## src/rtl/gpio_rx_pkg.sv

```systemverilog
// gpio_rx_pkg: shared FSM state, default channel width and pixel layout
package gpio_rx_pkg;
   localparam int CHAN_W_DEF = 8;
   typedef enum logic [1:0] {WAIT_R, WAIT_G, WAIT_B} gpio_rx_state_t;
   typedef struct packed {
      logic [CHAN_W_DEF-1:0] r;
      logic [CHAN_W_DEF-1:0] g;
      logic [CHAN_W_DEF-1:0] b;
   } pixel_t;
endpackage

```

## src/rtl/pixel_fifo.sv

```systemverilog
// pixel_fifo: power-of-two synchronous FIFO; head reads as 0 while empty
module pixel_fifo #(
   parameter int DEPTH = 4,
   parameter int W     = 24
) (
   input  logic         clk,
   input  logic         rst_n,
   input  logic         push,
   input  logic         pop,
   input  logic [W-1:0] din,
   output logic         full,
   output logic         empty,
   output logic [W-1:0] dout
);
   localparam int AW = $clog2(DEPTH);
   logic [W-1:0]  mem [DEPTH];
   logic [AW-1:0] wr_ptr, rd_ptr;
   logic [AW:0]   level;
   logic          wr_en, rd_en;
   assign full  = level == (AW+1)'(DEPTH);
   assign empty = level == '0;
   assign wr_en = push && (!full || pop);
   assign rd_en = pop && !empty;
   assign dout  = empty ? '0 : mem[rd_ptr];
   always_ff @(posedge clk)
      if (wr_en) mem[wr_ptr] <= din;
   always_ff @(posedge clk or negedge rst_n)
      if (!rst_n) begin
         wr_ptr <= '0;
         rd_ptr <= '0;
         level  <= '0;
      end else begin
         if (wr_en) wr_ptr <= wr_ptr + AW'(1);
         if (rd_en) rd_ptr <= rd_ptr + AW'(1);
         level <= level + (AW+1)'(wr_en) - (AW+1)'(rd_en);
      end
endmodule

```

## src/rtl/gpio_pixel_receiver.sv

```systemverilog
// gpio_pixel_receiver: assembles R/G/B GPIO strobes into pixels and queues them.
// Define GPIO_RX_ERRCNT_EN to build the saturating error counter behind err_cnt.
module gpio_pixel_receiver
   import gpio_rx_pkg::*;
#(
   parameter int DEPTH  = 4,
   parameter int CHAN_W = CHAN_W_DEF,
   parameter int CNT_W  = 16
) (
   input  logic                  clk,
   input  logic                  rst_n,
   input  logic [31:0]           GPIO,
   input  logic                  GPIOEnR,
   input  logic                  GPIOEnG,
   input  logic                  GPIOEnB,
   input  logic                  pix_ready,
   output logic                  pix_valid,
   output logic [3*CHAN_W-1:0]   pix_data,
   output logic [CNT_W-1:0]      pix_count,
   output logic                  seq_err,
   output logic                  overflow,
   output logic [7:0]            err_cnt
);
   gpio_rx_state_t    state, state_nxt;
   logic [CHAN_W-1:0] r_q, g_q, chan;
   logic              ld_r, ld_g, push, err, pop, full, empty, accept;
   assign chan      = GPIO[CHAN_W-1:0];
   assign pix_valid = !empty;
   assign pop       = pix_valid && pix_ready;
   assign accept    = push && (!full || pop);
   generate
      if (CHAN_W < 32) begin : g_unused
         logic unused_gpio;
         assign unused_gpio = ^GPIO[31:CHAN_W];
      end
   endgenerate
   always_comb begin
      state_nxt = state;
      ld_r      = 1'b0;
      ld_g      = 1'b0;
      push      = 1'b0;
      err       = 1'b0;
      if (32'($countones({GPIOEnR, GPIOEnG, GPIOEnB})) > 32'd1) begin
         err       = 1'b1;
         state_nxt = WAIT_R;
      end else if (GPIOEnR) begin
         ld_r      = 1'b1;
         err       = state != WAIT_R;
         state_nxt = WAIT_G;
      end else if (GPIOEnG) begin
         ld_g      = state == WAIT_G;
         err       = !ld_g;
         state_nxt = ld_g ? WAIT_B : WAIT_R;
      end else if (GPIOEnB) begin
         push      = state == WAIT_B;
         err       = !push;
         state_nxt = WAIT_R;
      end
   end
   always_ff @(posedge clk or negedge rst_n)
      if (!rst_n) begin
         state     <= WAIT_R;
         r_q       <= '0;
         g_q       <= '0;
         pix_count <= '0;
         seq_err   <= 1'b0;
         overflow  <= 1'b0;
      end else begin
         state    <= state_nxt;
         if (ld_r) r_q <= chan;
         if (ld_g) g_q <= chan;
         if (accept) pix_count <= pix_count + CNT_W'(1);
         seq_err  <= err;
         overflow <= push && full && !pop;
      end
   pixel_fifo #(.DEPTH(DEPTH), .W(3*CHAN_W)) u_fifo (
      .clk   (clk),
      .rst_n (rst_n),
      .push  (push),
      .pop   (pop),
      .din   ({r_q, g_q, chan}),
      .full  (full),
      .empty (empty),
      .dout  (pix_data)
   );
`ifdef GPIO_RX_ERRCNT_EN
   logic [7:0] err_q;
   always_ff @(posedge clk or negedge rst_n)
      if (!rst_n) err_q <= '0;
      else if ((seq_err || overflow) && err_q != 8'hff) err_q <= err_q + 8'd1;
   assign err_cnt = err_q;
`else
   assign err_cnt = '0;
`endif
endmodule

```

## config.mk

```make
export PLATFORM = ihp-sg13g2
export DESIGN_NAME = gpio_pixel_receiver
export DESIGN_NICKNAME = d
export VERILOG_FILES = /design/src/rtl/gpio_rx_pkg.sv /design/src/rtl/pixel_fifo.sv /design/src/rtl/gpio_pixel_receiver.sv
export SDC_FILE = /design/constraint.sdc
export NUM_CORES = 1
export LEC_CHECK = 0
export ABC_CLOCK_PERIOD_IN_PS = 3100
export BUFFER_PORTS_ARGS = -buffer_cell sg13g2_buf_2
export CAP_MARGIN = 20
export CORE_MARGIN = 24
export CORE_UTILIZATION = 49
export CTS_CLUSTER_SIZE = 5
export DETAILED_ROUTE_END_ITERATION = 10
export PLACE_DENSITY_LB_ADDON = 0.3
export SETUP_SLACK_MARGIN = 0.5
export SLEW_MARGIN = 15
export SYNTH_ARGS = -nofsm -noshare
export SYNTH_HDL_FRONTEND = slang
export SYNTH_HIERARCHICAL = 1
export SYNTH_SLANG_ARGS = --single-unit
```

## constraint.sdc

```tcl
create_clock -name clk -period 3.1 [get_ports clk]
set_input_delay 0.31 -clock clk [delete_from_list [all_inputs] [get_ports clk]]
set_output_delay 0.31 -clock clk [all_outputs]
set_load 0.1 [all_outputs]
```

## ihp-sg13g2_excerpts/config.mk

```make
# Excerpt of ihp-sg13g2/config.mk
# A value set with ?= is a default, which the design's own settings replace.
export DONT_USE_CELLS += \
sg13g2_lgcp_1 \
sg13g2_sighold \
sg13g2_slgcp_1 \
sg13g2_dfrbp_2
export IO_PLACER_V ?= Metal2
export IO_PLACER_H ?= Metal3
export CORE_MARGIN ?= 17.5
export PLACE_DENSITY ?= 0.65
export MIN_ROUTING_LAYER    ?= Metal2
export MAX_ROUTING_LAYER    ?= Metal5
```

## ihp-sg13g2_excerpts/tech.lef

```lef
# Excerpt of ihp-sg13g2/lef/sg13g2_tech.lef
LAYER Metal1
  TYPE ROUTING ;
  DIRECTION HORIZONTAL ;
  PITCH 0.42 ;
  WIDTH 0.16 ;
END Metal1
LAYER Metal2
  TYPE ROUTING ;
  DIRECTION VERTICAL ;
  PITCH 0.48 ;
  WIDTH 0.20 ;
END Metal2
LAYER Metal3
  TYPE ROUTING ;
  DIRECTION HORIZONTAL ;
  PITCH 0.42 ;
  WIDTH 0.20 ;
END Metal3
LAYER Metal4
  TYPE ROUTING ;
  DIRECTION VERTICAL ;
  PITCH 0.48 ;
  WIDTH 0.20 ;
END Metal4
LAYER Metal5
  TYPE ROUTING ;
  DIRECTION HORIZONTAL ;
  PITCH 0.42 ;
  WIDTH 0.20 ;
END Metal5
# Excerpt of ihp-sg13g2/lef/sg13g2_stdcell.lef
SITE CoreSite
  CLASS CORE ;
  SIZE 0.48 BY 3.78 ;
END CoreSite
```

## ihp-sg13g2_excerpts/setRC.tcl

```tcl
# Excerpt of ihp-sg13g2/setRC.tcl
# Resistance in kohm and capacitance in pF, per um of wire. Final timing uses extracted values instead.
set_layer_rc -layer Metal2 -resistance 2.53519E-03 -capacitance 1.69121E-04
set_layer_rc -layer Metal3 -resistance 1.54329E-03 -capacitance 1.82832E-04
set_layer_rc -layer Metal4 -resistance 6.31424E-04 -capacitance 1.66454E-04
set_layer_rc -layer Metal5 -resistance 6.84051E-04 -capacitance 8.57431E-05
set_wire_rc -signal -resistance 2.07259E-03 -capacitance 1.73072E-04
set_wire_rc -clock -resistance 2.48603E-03 -capacitance 1.44812E-04
```

## ihp-sg13g2_excerpts/cells.lib

```liberty
/* An excerpt, not the whole library; the values are those that the flow read. Cells: for some kinds
   of gate, the type with the most total area after synthesis (run 1). It also covers part of the
   worst setup path after layout (run 1). Delay tables are given for some arcs of that path. The
   other tables are samples, cut to their first index points. Other cells, attributes and tables are
   omitted. */
/* ihp-sg13g2/lib/sg13g2_stdcell_typ_1p20V_25C.lib */
library (sg13g2_stdcell_typ_1p20V_25C) {
  delay_model : table_lookup;
  capacitive_load_unit (1,pf);
  leakage_power_unit : "1pW";
  time_unit : "1ns";
  voltage_unit : "1V";
  nom_temperature : 25;
  nom_voltage : 1.2;
  operating_conditions (sg13g2_stdcell_typ_1p20V_25C) {
    process : 1;
    temperature : 25;
    voltage : 1.2;
  }
  power_lut_template (POWER_7x7ds1) {
    variable_1 : input_transition_time;
    variable_2 : total_output_net_capacitance;
  }
  lu_table_template (TIMING_DELAY_7x7ds1) {
    variable_1 : input_net_transition;
    variable_2 : total_output_net_capacitance;
  }
  power_lut_template (passive_POWER_7x1ds1) {
    variable_1 : input_transition_time;
  }
  cell (sg13g2_buf_16) {
    area : 45.36;
    cell_leakage_power : 1385.39;
    pin (X) {
      direction : "output";
      function : "A";
    }
    pin (A) {
      direction : "input";
      capacitance : 0.0170499;
    }
  }
  cell (sg13g2_buf_2) {
    area : 9.072;
    pin (X) {
      direction : "output";
      function : "A";
      timing () {
        related_pin : "A";
        timing_sense : positive_unate;
        timing_type : combinational;
        cell_fall (TIMING_DELAY_7x7ds1) {
          index_1 ("0.0186, 0.0966, 0.174, 0.3294, 0.6408, 1.263, 2.5074");
          index_2 ("0.001, 0.0468, 0.078, 0.1296, 0.216, 0.36, 0.6");
          values ( \
            "0.0610477, 0.122568, 0.157706, 0.215185, 0.311077, 0.470558, 0.736255", \
            "0.0973287, 0.160149, 0.195372, 0.252816, 0.348678, 0.508213, 0.773823", \
            "0.121182, 0.185907, 0.221283, 0.278717, 0.374545, 0.533945, 0.799671", \
            "0.154834, 0.224317, 0.259635, 0.317004, 0.4127, 0.572011, 0.837483", \
            "0.200369, 0.278554, 0.314848, 0.371552, 0.466412, 0.625818, 0.890958", \
            "0.25536, 0.348347, 0.386094, 0.442896, 0.537948, 0.696205, 0.961124", \
            "0.323575, 0.436744, 0.478766, 0.539276, 0.635419, 0.794093, 1.05872" \
          );
        }
      }
    }
    pin (A) {
      direction : "input";
      capacitance : 0.00261926;
    }
  }
  cell (sg13g2_dfrbpq_1) {
    area : 48.9888;
    cell_leakage_power : 510.516;
    pin (Q) {
      direction : "output";
      function : "IQ";
      timing () {
        related_pin : "CLK";
        timing_sense : non_unate;
        timing_type : rising_edge;
        cell_rise (TIMING_DELAY_7x7ds1) {
          index_1 ("0.0186, 0.0966, 0.174, 0.3294, 0.6408, 1.263, 2.5074");
          index_2 ("0.001, 0.0234, 0.039, 0.0648, 0.108, 0.18, 0.3");
          values ( \
            "0.156312, 0.221556, 0.264872, 0.336742, 0.456284, 0.655461, 0.98727", \
            "0.193883, 0.259702, 0.303134, 0.374646, 0.494267, 0.693571, 1.02603", \
            "0.219552, 0.28525, 0.328671, 0.400172, 0.519756, 0.718981, 1.05283", \
            "0.258003, 0.323679, 0.367198, 0.438686, 0.558207, 0.75734, 1.0894", \
            "0.313349, 0.378983, 0.422406, 0.494019, 0.613563, 0.812697, 1.14462", \
            "0.389671, 0.455303, 0.498808, 0.570266, 0.689911, 0.889149, 1.22102", \
            "0.492522, 0.55849, 0.601935, 0.673454, 0.793027, 0.992345, 1.32417" \
          );
        }
      }
    }
    pin (CLK) {
      direction : "input";
      capacitance : 0.00276968;
      internal_power () {
        rise_power (passive_POWER_7x1ds1) {
          index_1 ("0.0186, 0.0966");
          values ( \
            "0.0110468, 0.0106605" \
          );
        }
      }
    }
    pin (D) {
      direction : "input";
      capacitance : 0.00141962;
    }
    pin (RESET_B) {
      direction : "input";
      capacitance : 0.00508666;
    }
    ff (IQ,IQN) {
      clear : "RESET_B'";
      clocked_on : "CLK";
      next_state : "D";
    }
  }
  cell (sg13g2_mux2_1) {
    area : 18.144;
    cell_leakage_power : 246.339;
    pin (X) {
      direction : "output";
      function : "(!S*A0)+(S*A1)";
      internal_power () {
        related_pin : "S";
        rise_power (POWER_7x7ds1) {
          index_1 ("0.0186, 0.0966, 0.174");
          index_2 ("0.001, 0.0234, 0.039");
          values ( \
            "0.00907677, 0.00945737, 0.00948487", \
            "0.00898543, 0.00934673, 0.00940513", \
            "0.00895423, 0.00924473, 0.00930633" \
          );
        }
      }
    }
    pin (A0) {
      direction : "input";
      capacitance : 0.00278055;
    }
    pin (A1) {
      direction : "input";
      capacitance : 0.00288461;
    }
    pin (S) {
      direction : "input";
      capacitance : 0.00505031;
    }
  }
  cell (sg13g2_nor2b_1) {
    area : 9.072;
    cell_leakage_power : 130.258;
    pin (Y) {
      direction : "output";
      function : "!(A+!B_N)";
    }
    pin (A) {
      direction : "input";
      capacitance : 0.00292348;
    }
    pin (B_N) {
      direction : "input";
      capacitance : 0.00226593;
    }
  }
  cell (sg13g2_xnor2_1) {
    area : 14.5152;
    cell_leakage_power : 194.767;
    pin (Y) {
      direction : "output";
      function : "!(A^B)";
    }
    pin (A) {
      direction : "input";
      capacitance : 0.00562179;
    }
    pin (B) {
      direction : "input";
      capacitance : 0.00508831;
    }
  }
}
```

The excerpt's cells in the synthesized netlist (run 1)
- cells by type (cell type ; number ; total area (µm²)):
    dfrbpq_1 ; 139 ; 6809.4
    mux2_1 ; 110 ; 1995.8
    buf_16 ; 9 ; 408.2
    xnor2_1 ; 19 ; 275.8
    nor2b_1 ; 29 ; 263.1
    buf_2 ; 6 ; 54.4
    other types (26) ; 135 ; 2193.6
    total ; 447 ; 12000.4

Slew, load and delay along the final worst setup path (run 1)
With extracted wires. A load is pins plus wire; the timer also models wire resistance, so a delay can differ from the table's value at that load.
- path kind: reg2out
- launch clock arrival: 0.3619 ns
- arcs (cell type ; pins ; edge in and out ; input wire delay (ns) ; input transition (ns) ; fanout ; output load (pF) ; cell delay (ns)):
    dfrbpq_1 ; CLK->Q ; rise->rise ; 0.0000 ; 0.0252 ; 5 ; 0.0391 ; 0.2681
    buf_1 ; A->X ; rise->rise ; 0.0001 ; 0.1635 ; 5 ; 0.0573 ; 0.2615
    buf_1 ; A->X ; rise->rise ; 0.0017 ; 0.2379 ; 6 ; 0.0795 ; 0.3391
    mux4_1 ; S0->X ; rise->fall ; 0.0015 ; 0.3268 ; 1 ; 0.0068 ; 0.3172
    nor2b_1 ; B_N->Y ; fall->fall ; 0.0001 ; 0.0539 ; 1 ; 0.0032 ; 0.0794
    buf_2 ; A->X ; fall->fall ; 0.0000 ; 0.0402 ; 1 ; 0.1059 ; 0.1974
- data arrival time: 1.8306 ns
- data required time: 2.7900 ns
- slack: 0.9594 ns

==> results.yml, run 1 <==
run_status:
  status: "finished with violations"
  violations: "fanout limit"
grt:
  grt_first_pass_wirelength_mm: 31.2
  grt_max_degree: 17
  antenna_found_initial: 0
  grt-ovfl-total: 0
  grt.total_usage_pct: 6.56
  grt_pass1_vias: 4369
floorplanning:
  rows: 40
  start_util_pct: 50.7
  tapCellCount: 0
  die_area_um2: 41800
  die-height_um: 204
  fp.coreArea_um2: 23700
  chipWidth_um: 204
  ios: 89
finish:
  num-fill-cells: 1108
  final-seq-area_um2: 6810
  area_growth_pct: 18.5
  utilization_pct: 60.1
  fin_nets: 693
  drive_above_1_share_pct: 17.5
  multiInputGateArea_um2: 4290
  n_antenna_cell: 0
clocking:
  clk_path_buf_depth: 3
  htreeDepth: 5
  path_clk_slew_ps: 30
  cts_tree: "done"
  cts_setup_buffers: 0
  clk_latency_ps: 360
  cts_resized: 0
  cts_buffers: 49
  cts_root_buf: "buf_8"
  clock-sinks: 139
  cts_hold_buf: 0
setup_path:
  critical-path-max-stage-delay_ps: 340
  crit_type: "reg -> out"
  crit_path_top_delay_cell: "buf_1"
  cp_max_fo: 6
  path_buf_inv: 3
  crit_family: "buffers and inverters"
  start_kind: "flop"
  worstPathCellList: "buf_1 > buf_1 > mux4_1 > nor2b_1 > buf_2"
  crit_required_ps: 2790
  worstPathArrival_ps: 1830
  cp-end-kind: "primary output"
  crit_top_cell: "buf_1"
timing:
  period_share_pct: 69.1
  whs_ps: 131
  tightest_slew_ps: 636
  slew_viol_final: 0
  slew_headroom_pct: 74.6
  finalHoldViolations: 0
  fmax_mhz: 467
  report.final.setup_viol: 0
  setup_slack_ps: 959
  period_needed_ps: 2140
  rsz0062_at_grt: "false"
  finClkSkew_ps: 4.65
  fin_tns_setup_ps: 0
  drv_fanout: 1
flow_run:
  drv_cap: 0
power:
  vdd_ir_drop_max_uv: 3650
  intPower_w: 0.00449
  combPwrFrac_pct: 12.9
  swShare_pct: 18.4
  powerDensity_nw_per_um2: 387
  p_clk_share_pct: 39.7
  pwr-share-seq_pct: 47.4
  p_switching_w: 0.00101
  leakage_nw: 701
yosys:
  yosysMostFrequentCell: "dfrbpq_1"
  yosys_most_used_dff: "dfrbpq_1"
  ys_types: 32
  ys_seq_area_share_pct: 56.7
  yosysTopAreaCellShare_pct: 56.7
  synth_area_um2: 12000
  synthCells: 447
  synth_common_cells: "dfrbpq_1, mux2_1, nor2b_1"
  yosys_register_bits: 139
  synth_top_cell_by_area: "dfrbpq_1"
  yosysWarnings: 4
  synth_area_leaders: "dfrbpq_1, mux2_1, mux4_1, buf_16, buf_8"
  synth_area_per_cell_um2: 26.8
detailed_routing:
  wl_per_cell_um: 29.9
  wl_metal2_mm: 10.8
  route.metal4.wl_um: 276
  routed_wl_mm: 19.8
  vias: 3860
  drtPass1Iterations: 4
  drc: 0
  drtIter0Drc: 214
  vias_per_cell: 5.81
  wl_metal3_mm: 8.78
  final_antenna_net_count: 0
placed_design:
  place_hpwl_mm: 14.6
  post-place-ws_ps: 1070
  port_buffers: 56
  routabilityCongestion: 0.517
hold_path:
  worstHoldPathType: "in -> async"
==> path summary, 6_finish.rpt <==
| check | from | end | cells past startpoint | slack (ps) |
|---|---|---|---|---|
| worst min-delay path | rst_n | g_q[3] | 1 | 130 |
| worst max-delay path | u_fifo/rd_ptr[0] | pix_data[6] | 5 | 960 |
| max in group asynchronous | rst_n | pix_count[4] | 4 | 2200 |
| worst min register to register | pix_count[15] | pix_count[15] | 1 | 290 |
| worst max register to register | u_fifo/level[2] | u_fifo/mem[2][11] | 8 | 1120 |
| min in group clk | GPIOEnB | seq_err | 3 | 130 |
==> worst register-to-register path, stage by stage (launching register included) <==
cell and delay (ps):
dfrbpq_1 240, nor3_1 430, nor2b_1 160, nor2_2 110, nand2_2 90, and4_1 260
buf_1 230, buf_1 170, mux2_1 160
==> power groups by stage <==
stage	clock, W	combinational [W]	sequential, W
3_3_place_gp	0	0.000708	0.00262
5_1_grt	0.00230	0.000747	0.00262
6_report	0.00218	0.000708	0.00261
2_1_floorplan	0	0.000656	0.00260
3_5_place_dp	0	0.000711	0.00263
4_1_cts	0.00221	0.000711	0.00261
==> state kept, by name (all words and copies together), names as in the netlist <==
register,count
seq_err,1
u_fifo/mem,96
u_fifo/level,3
overflow,1
pix_count,16
u_fifo/rd_ptr,2
r_q,8
g_q,8
u_fifo/wr_ptr,2
state,2
==> cells by family (layout without fill, tap and decap cells) <==
logic type,Yosys count,count (layout),share of synthesized area [%]
buffers and inverters,43,158,7.38
other,2,104,0.121
muxes,136,136,24.6
and+or+nand+nor,92,92,7.53
xor gates and xnor gates,21,21,2.54
DFF,139,139,56.7
AOI/OAI and AO/OA,14,14,1.10
==> routing by layer <==
layer	track usage (%)	share of wire (%)	up-vias
Metal1	-	-	2048
Metal2	16.3	54	1763
Metal3	10.6	44	49
Metal4	0	1.4	0
Metal5	0	0	-
==> area by class of cell <==
type                    instances  share of cell area (%)
flip-flops and latches        139                    47.9
multi-input cells             263                    30.2
clock buffers                  49                    10.6
repair buffers                 94                    5.51
tie cells                     104                    5.31
clock inverters                11                   0.421
inverters                       4                   0.153
==> cell usage in the layout (no fill, tap or decap) <==
master / count
nand4_1: 13
nand3b_1: 3
nand3_1: 10
buf_16: 16
a21oi_2: 1
buf_2: 56
buf_8: 33
and3_1: 3
inv_1: 15
a21oi_1: 5
dfrbpq_1: 139
buf_1: 38
nand2_2: 1
mux2_1: 110
nor2_1: 6
xnor2_1: 19
mux2_2: 2
nor2b_1: 29
nand2_1: 4
tielo: 8
xor2_1: 2
tiehi: 96
nor3_1: 1
nand2b_1: 6
nor2b_2: 3
o21ai_1: 8
nor4_2: 1
and2_1: 7
and4_1: 2
nor2_2: 3
mux4_1: 24
==> per-stage QoR <==
stage                     cells  area [um2]  power, W
after floorplan             549       12700   0.00326
after global routing        664       14200   0.00566
final                       664       14200   0.00550
after global placement      604       12700   0.00333
after CTS                   664       14200   0.00553
after detailed placement    604       12700   0.00334
Power figures use the tool's default switching activity.
==> run 2, diff against run 1 <==
--- a/config.mk
+++ b/config.mk
@@ -5,7 +5,7 @@
 export SDC_FILE = /design/constraint.sdc
 export NUM_CORES = 1
 export LEC_CHECK = 0
-export ABC_CLOCK_PERIOD_IN_PS = 3100
+export ABC_CLOCK_PERIOD_IN_PS = 2200
 export BUFFER_PORTS_ARGS = -buffer_cell sg13g2_buf_2
 export CAP_MARGIN = 20
 export CORE_MARGIN = 24
==> constraint.sdc (replaced) <==
create_clock -name clk -period 2.2 [get_ports clk]
set_input_delay 0.22 -clock clk [delete_from_list [all_inputs] [get_ports clk]]
set_output_delay 0.22 -clock clk [all_outputs]
set_load 0.1 [all_outputs]
==> results.yml, run 2 (synthesis gave the netlist of run 1 again) <==
timing:
  slew_viol_final: 0
  rsz0062_at_grt: "true"
  tightest_slew_ps: 573
  period_needed_ps: 1600
  finClkSkew_ps: 5.57
  finalHoldViolations: 0
  period_share_pct: 72.9
  setup_slack_ps: 597
  fmax_mhz: 624
  fin_tns_setup_ps: 0
  report.final.setup_viol: 0
  slew_headroom_pct: 77.2
  drv_fanout: 1
floorplanning:
  chipWidth_um: 204
  ios: 89
  start_util_pct: 50.7
  fp.coreArea_um2: 23700
  rows: 40
  tapCellCount: 0
  die_area_um2: 41800
  die-height_um: 204
setup_path:
  start_kind: "flop"
  worstPathCellList: "buf_4 > mux4_1 > nor2b_1 > buf_4"
  crit_required_ps: 1980
  r2r_cells: 7
  cp_max_fo: 8
  crit_top_cell: "buf_4"
  critical-path-max-stage-delay_ps: 270
  crit_path_top_delay_cell: "dfrbpq_2"
  cp-end-kind: "primary output"
  worstPathArrival_ps: 1380
  crit_type: "reg -> out"
finish:
  num-fill-cells: 1140
  largest_register_ffs: 96
  top_regs: "u_fifo/mem x96, pix_count x16"
  area_growth_pct: 19.6
  final-seq-area_um2: 6810
  top_register: "u_fifo/mem"
  fin_nets: 692
  final_common_cell: "dfrbpq_1"
  multiInputGateArea_um2: 4290
  final_cell_mix: "dfrbpq_1, mux2_1, tiehi, buf_2, buf_8"
  n_antenna_cell: 0
  drive_above_1_share_pct: 20.2
clocking:
  htreeDepth: 5
  cts_hold_buf: 0
  path_clk_slew_ps: 30
  cts_tree: "done"
  clk_path_buf_depth: 3
  cts_buffers: 49
  clock-sinks: 139
  cts_root_buf: "buf_8"
  clk_latency_ps: 370
power:
  leakage_nw: 686
  powerDensity_nw_per_um2: 542
  vdd_ir_drop_max_uv: 7010
placed_design:
  port_buffers: 56
  post-place-ws_ps: 411
  routabilityCongestion: 0.513
  place_hpwl_mm: 14.4
grt:
  grt_max_degree: 17
  grt-ovfl-total: 0
  grt_first_pass_wirelength_mm: 30.2
  grt_pass1_vias: 4253
  grt.total_usage_pct: 6.42
  antenna_found_initial: 0
detailed_routing:
  drc: 0
  drtPass1Iterations: 4
  vias: 3862
  final_antenna_net_count: 0
  drtIter0Drc: 164
  vias_per_cell: 5.83
  routed_wl_mm: 19.5
  wl_per_cell_um: 29.4
run_status:
  status: "finished with violations"
  violations: "fanout limit"
hold_path:
  worstHoldPathType: "in -> reg"
  holdPathStages: 3
flow_run:
  drv_cap: 0
[run 2: cell count changes in the layout (fill, tap and decap cells not counted), moves of 2 or more]
cell	before	now
buf_4	0	13
dfrbpq_2	0	3
buf_8	33	35
buf_1	38	23
dfrbpq_1	139	136
[run 2: through the flow]
stage / instances / hold WS [ps] / total power (W) / instance area, um2 / utilization [%]
finish: 663 / 46.7 / 0.00778 / 14400 / 60.7
global route: 663 / 16.4 / 0.00800 / 14400 / 60.7
global placement: 601 / 270 / 0.00469 / 12600 / 53.4
floorplan: 549 / 281 / 0.00459 / 12700 / -
detailed placement: 601 / 280 / 0.00471 / 12600 / 53.4
CTS: 663 / 29.1 / 0.00781 / 14300 / 60.4
[run 2: per-layer routing]
layer	wire length [um]	global-route usage, %	part of all wire, %
Metal2	10700	16.0	55
Metal3	8620	10.3	44
Metal4	164	0	0.84
Metal5	0	0	0
[run 2: path summary, 6_finish.rpt]
check / from / to / slack, ps
setup / recovery: u_fifo/rd_ptr[0] / pix_data[1] / 600
min in group asynchronous: rst_n / r_q[7] / 110
setup reg to reg: state[1] / u_fifo/mem[1][2] / 630
hold / removal: GPIOEnB / seq_err / 50
max in group asynchronous: rst_n / g_q[0] / 1530
hold reg to reg: pix_count[15] / pix_count[15] / 280
[run 2: what timing repair did]
item                       CTS  global route
pin swaps                    1             0
setup endpoints to repair   51            69
setup buffers                2             0
gates resized for setup     17            13
[run 2: report_power, final]
group	total, W	internal [W]	switching [W]
Combinational	0.00102	0.000598	0.000420
Clock	0.00307	0.00217	0.000906
Sequential	0.00369	0.00358	0.000106
[run 2: cell type report]
class | instances | share of cell area, %
clock buffers | 49 | 10.5
tie cells | 104 | 5.26
clock inverters | 11 | 0.417
repair buffers | 93 | 6.28
inverters | 4 | 0.152
multi-input cells | 263 | 29.9
flip-flops and latches | 139 | 47.5
[run 2: critical path: cells and delay by family, from the launching register on]
family	cells	cell delay, ps
flops	1	270
simple gates	1	150
mux	1	170
buf+inv	2	420
==> run 3, diff against run 2 <==
--- a/config.mk
+++ b/config.mk
@@ -5,7 +5,8 @@
 export SDC_FILE = /design/constraint.sdc
 export NUM_CORES = 1
 export LEC_CHECK = 0
-export ABC_CLOCK_PERIOD_IN_PS = 2200
+export ABC_AREA = 1
+export ABC_CLOCK_PERIOD_IN_PS = 1500
 export BUFFER_PORTS_ARGS = -buffer_cell sg13g2_buf_2
 export CAP_MARGIN = 20
 export CORE_MARGIN = 24
==> constraint.sdc (replaced) <==
create_clock -name clk -period 1.5 [get_ports clk]
set_input_delay 0.15 -clock clk [delete_from_list [all_inputs] [get_ports clk]]
set_output_delay 0.15 -clock clk [all_outputs]
set_load 0.1 [all_outputs]
==> results.yml, run 3 <==
power:
  vdd_ir_drop_max_uv: 10900
  swShare_pct: 30.5
  p_clk_share_pct: 28.0
  pwr-share-seq_pct: 32.7
  powerDensity_nw_per_um2: 861
  intPower_w: 0.0115
  combPwrFrac_pct: 39.3
  p_switching_w: 0.00504
  leakage_nw: 521
placed_design:
  placed_area_um2: 14500
  place_hpwl_mm: 16.1
  dpl.cell_count: 916
  routabilityCongestion: 0.515
  port_buffers: 56
  post-place-ws_ps: 42.5
setup_path:
  regToRegSetupSlack_ps: 5
  rr_endpoint: "u_fifo/mem[0][4]"
  start_kind: "flop"
  worstPathArrival_ps: 1710
  cp_max_fo: 8
  crit_required_ps: 1710
  r2r_start: "state[0]"
  crit_type: "reg -> reg"
  r2r_cells: 9
  cp-end-kind: "flop"
detailed_routing:
  vias: 6319
  wl_per_cell_um: 30.0
  drtPass1Iterations: 5
  vias_per_cell: 6.01
  final_antenna_net_count: 0
  routed_wl_mm: 31.5
  drtIter0Drc: 558
  drc: 0
timing:
  setup_slack_ps: 4.67
  tightest_slew_ps: 261
  fmax_mhz: 669
  period_needed_ps: 1500
  drv_fanout: 1
  slew_viol_final: 0
  rsz0062_at_grt: "true"
  finalHoldViolations: 0
  slew_headroom_pct: 89.6
  whs_ps: 41.9
  report.final.setup_viol: 0
  period_share_pct: 99.7
  finClkSkew_ps: 15.8
grt:
  antenna_found_initial: 0
  grt.total_usage_pct: 8.79
  grt_pass1_vias: 6096
  grt-ovfl-total: 0
  grt_first_pass_wirelength_mm: 42.3
  grt_max_degree: 17
floorplanning:
  chipWidth_um: 204
  rows: 40
  tapCellCount: 0
  fp.coreArea_um2: 23600
  die_area_um2: 41800
  ios: 89
  die-height_um: 204
  start_util_pct: 50.8
yosys:
  ys_types: 27
  synth_area_leaders: "dfrbpq_1, o21ai_1, nand2_1, a21oi_1, nand2b_1"
  yosys_most_used_dff: "dfrbpq_1"
  ys_seq_area_share_pct: 56.8
  synth_area_per_cell_um2: 16.4
  yosys_register_bits: 139
  synth_xor_area_share_pct: 2.42
  yosysWarnings: 4
  synthSimpleGateAreaFrac_pct: 17.2
  synthCells: 729
  synth_compound_area_share_pct: 14.5
  yosysTopAreaCellShare_pct: 56.8
  synth_common_cells: "dfrbpq_1, o21ai_1, nand2_1"
  synth_comb_area_leader: "simple AND/OR/NAND/NOR gates"
  synth_area_um2: 12000
  yosysMostFrequentCell: "dfrbpq_1"
  synth_top_cell_by_area: "dfrbpq_1"
  synthMuxAreaShare_pct: 0
hold_path:
  hold_end: "state[1]"
  worstHoldPathType: "in -> reg"
  worstHoldStart: "GPIOEnB"
  holdPathStages: 4
finish:
  final_cell_mix: "o21ai_1, dfrbpq_1, tiehi, inv_1, buf_16"
  top_register: "u_fifo/mem"
  fin_nets: 1081
  stdcell_area_um2: 19200
  drive_above_1_share_pct: 33.7
  final-instance-count-excl-fill: 1052
  top_regs: "u_fifo/mem x96, pix_count x16"
  largest_register_ffs: 96
  n_antenna_cell: 0
  area_growth_pct: 59.8
  final_common_cell: "o21ai_1"
run_status:
  violations: "fanout limit"
  status: "finished with violations"
clocking:
  clk_latency_ps: 380
  clock-sinks: 139
  cts_buffers: 49
  clk_path_buf_depth: 3
  htreeDepth: 5
  cts_root_buf: "buf_8"
  cts_tree: "done"
  path_clk_slew_ps: 20
flow_run:
  drv_cap: 0
==> run 3: cell types whose count changed after synthesis, sizes merged, moves of 45 or more <==
cell / previous run / this run
nand2b: 6 / 51
a21oi: 6 / 53
inv: 4 / 83
nand2: 5 / 131
o21ai: 8 / 138
mux2: 112 / 0
==> run 3: metal layers <==
layer,global-route usage [%],wire [um],vias to the layer above,part of all wire (%)
Metal3,12.4,11700,322,37
Metal4,0.495,2480,2,7.9
Metal5,0,18,-,0.057
Metal2,23.6,17400,2982,55
Metal1,-,-,3013,-
==> run 3: per-stage QoR <==
step	utilization, %	TNS (ps)	power [W]
4_1_cts	76.3	0	0.0161
2_1_floorplan	-	0	0.00876
5_1_grt	81.2	-924	0.0170
3_3_place_gp	61.3	0	0.0108
3_5_place_dp	61.3	0	0.0108
6_report	81.2	0	0.0165
==> run 3: cells by family (layout without fill, tap and decap cells) <==
| group | count (synthesis) | after routing |
|---|---|---|
| DFF | 139 | 139 |
| other | 2 | 104 |
| xor gates and xnor gates | 20 | 20 |
| buffers and inverters | 133 | 354 |
| and+or+nand+nor | 244 | 244 |
| AOI/OAI and AO/OA | 191 | 191 |
==> run 3: cell type report <==
type                    count  area [um2]
flip-flops and latches    139        6830
repair buffers            211        4920
multi-input cells         455        4550
fillers                   730        4430
clock buffers              49        1500
tie cells                 104         755
inverters                  83         526
clock inverters            11        59.9
==> run 3: worst max path at each step <==
| stage | from | endpoint | cells after the start |
|---|---|---|---|
| 6_report | state[0] | u_fifo/mem[0][4] | 9 |
| 5_1_grt | state[0] | u_fifo/mem[0][4] | 9 |
| 4_1_cts | u_fifo/rd_ptr[0] | pix_data[5] | 7 |
| 3_5_place_dp | GPIOEnG | u_fifo/mem[3][16] | 9 |
| 3_3_place_gp | GPIOEnG | u_fifo/mem[3][16] | 9 |
| 2_1_floorplan | pix_count[0] | pix_count[15] | 8 |
==> run 3: power by group through the flow <==
| stage | registers (W) | clock network [W] | logic [W] |
|---|---|---|---|
| global placement | 0.00542 | 0 | 0.00537 |
| finish | 0.00539 | 0.00461 | 0.00649 |
| detailed placement | 0.00542 | 0 | 0.00541 |
| floorplan | 0.00540 | 0 | 0.00336 |
| CTS | 0.00538 | 0.00457 | 0.00616 |
| global route | 0.00541 | 0.00482 | 0.00677 |
==> run 3: timing repair <==
action	4_1_cts	5_1_grt
pin swaps	41	46
setup buffers	44	22
endpoints found under the hold margin	10	0
hold buffers	10	0
endpoints found under the setup margin	149	157
gates cloned	0	0
gates resized for setup	198	107
==> run 3: critical path, stage by stage (launching register included) <==
cell and delay (ps):
dfrbpq_2 190, inv_4 30, nand3b_1 170, nor3_2 170
nand2_2 140, inv_2 50, nand3_1 190, buf_8 170
buf_16 90, o21ai_1 130
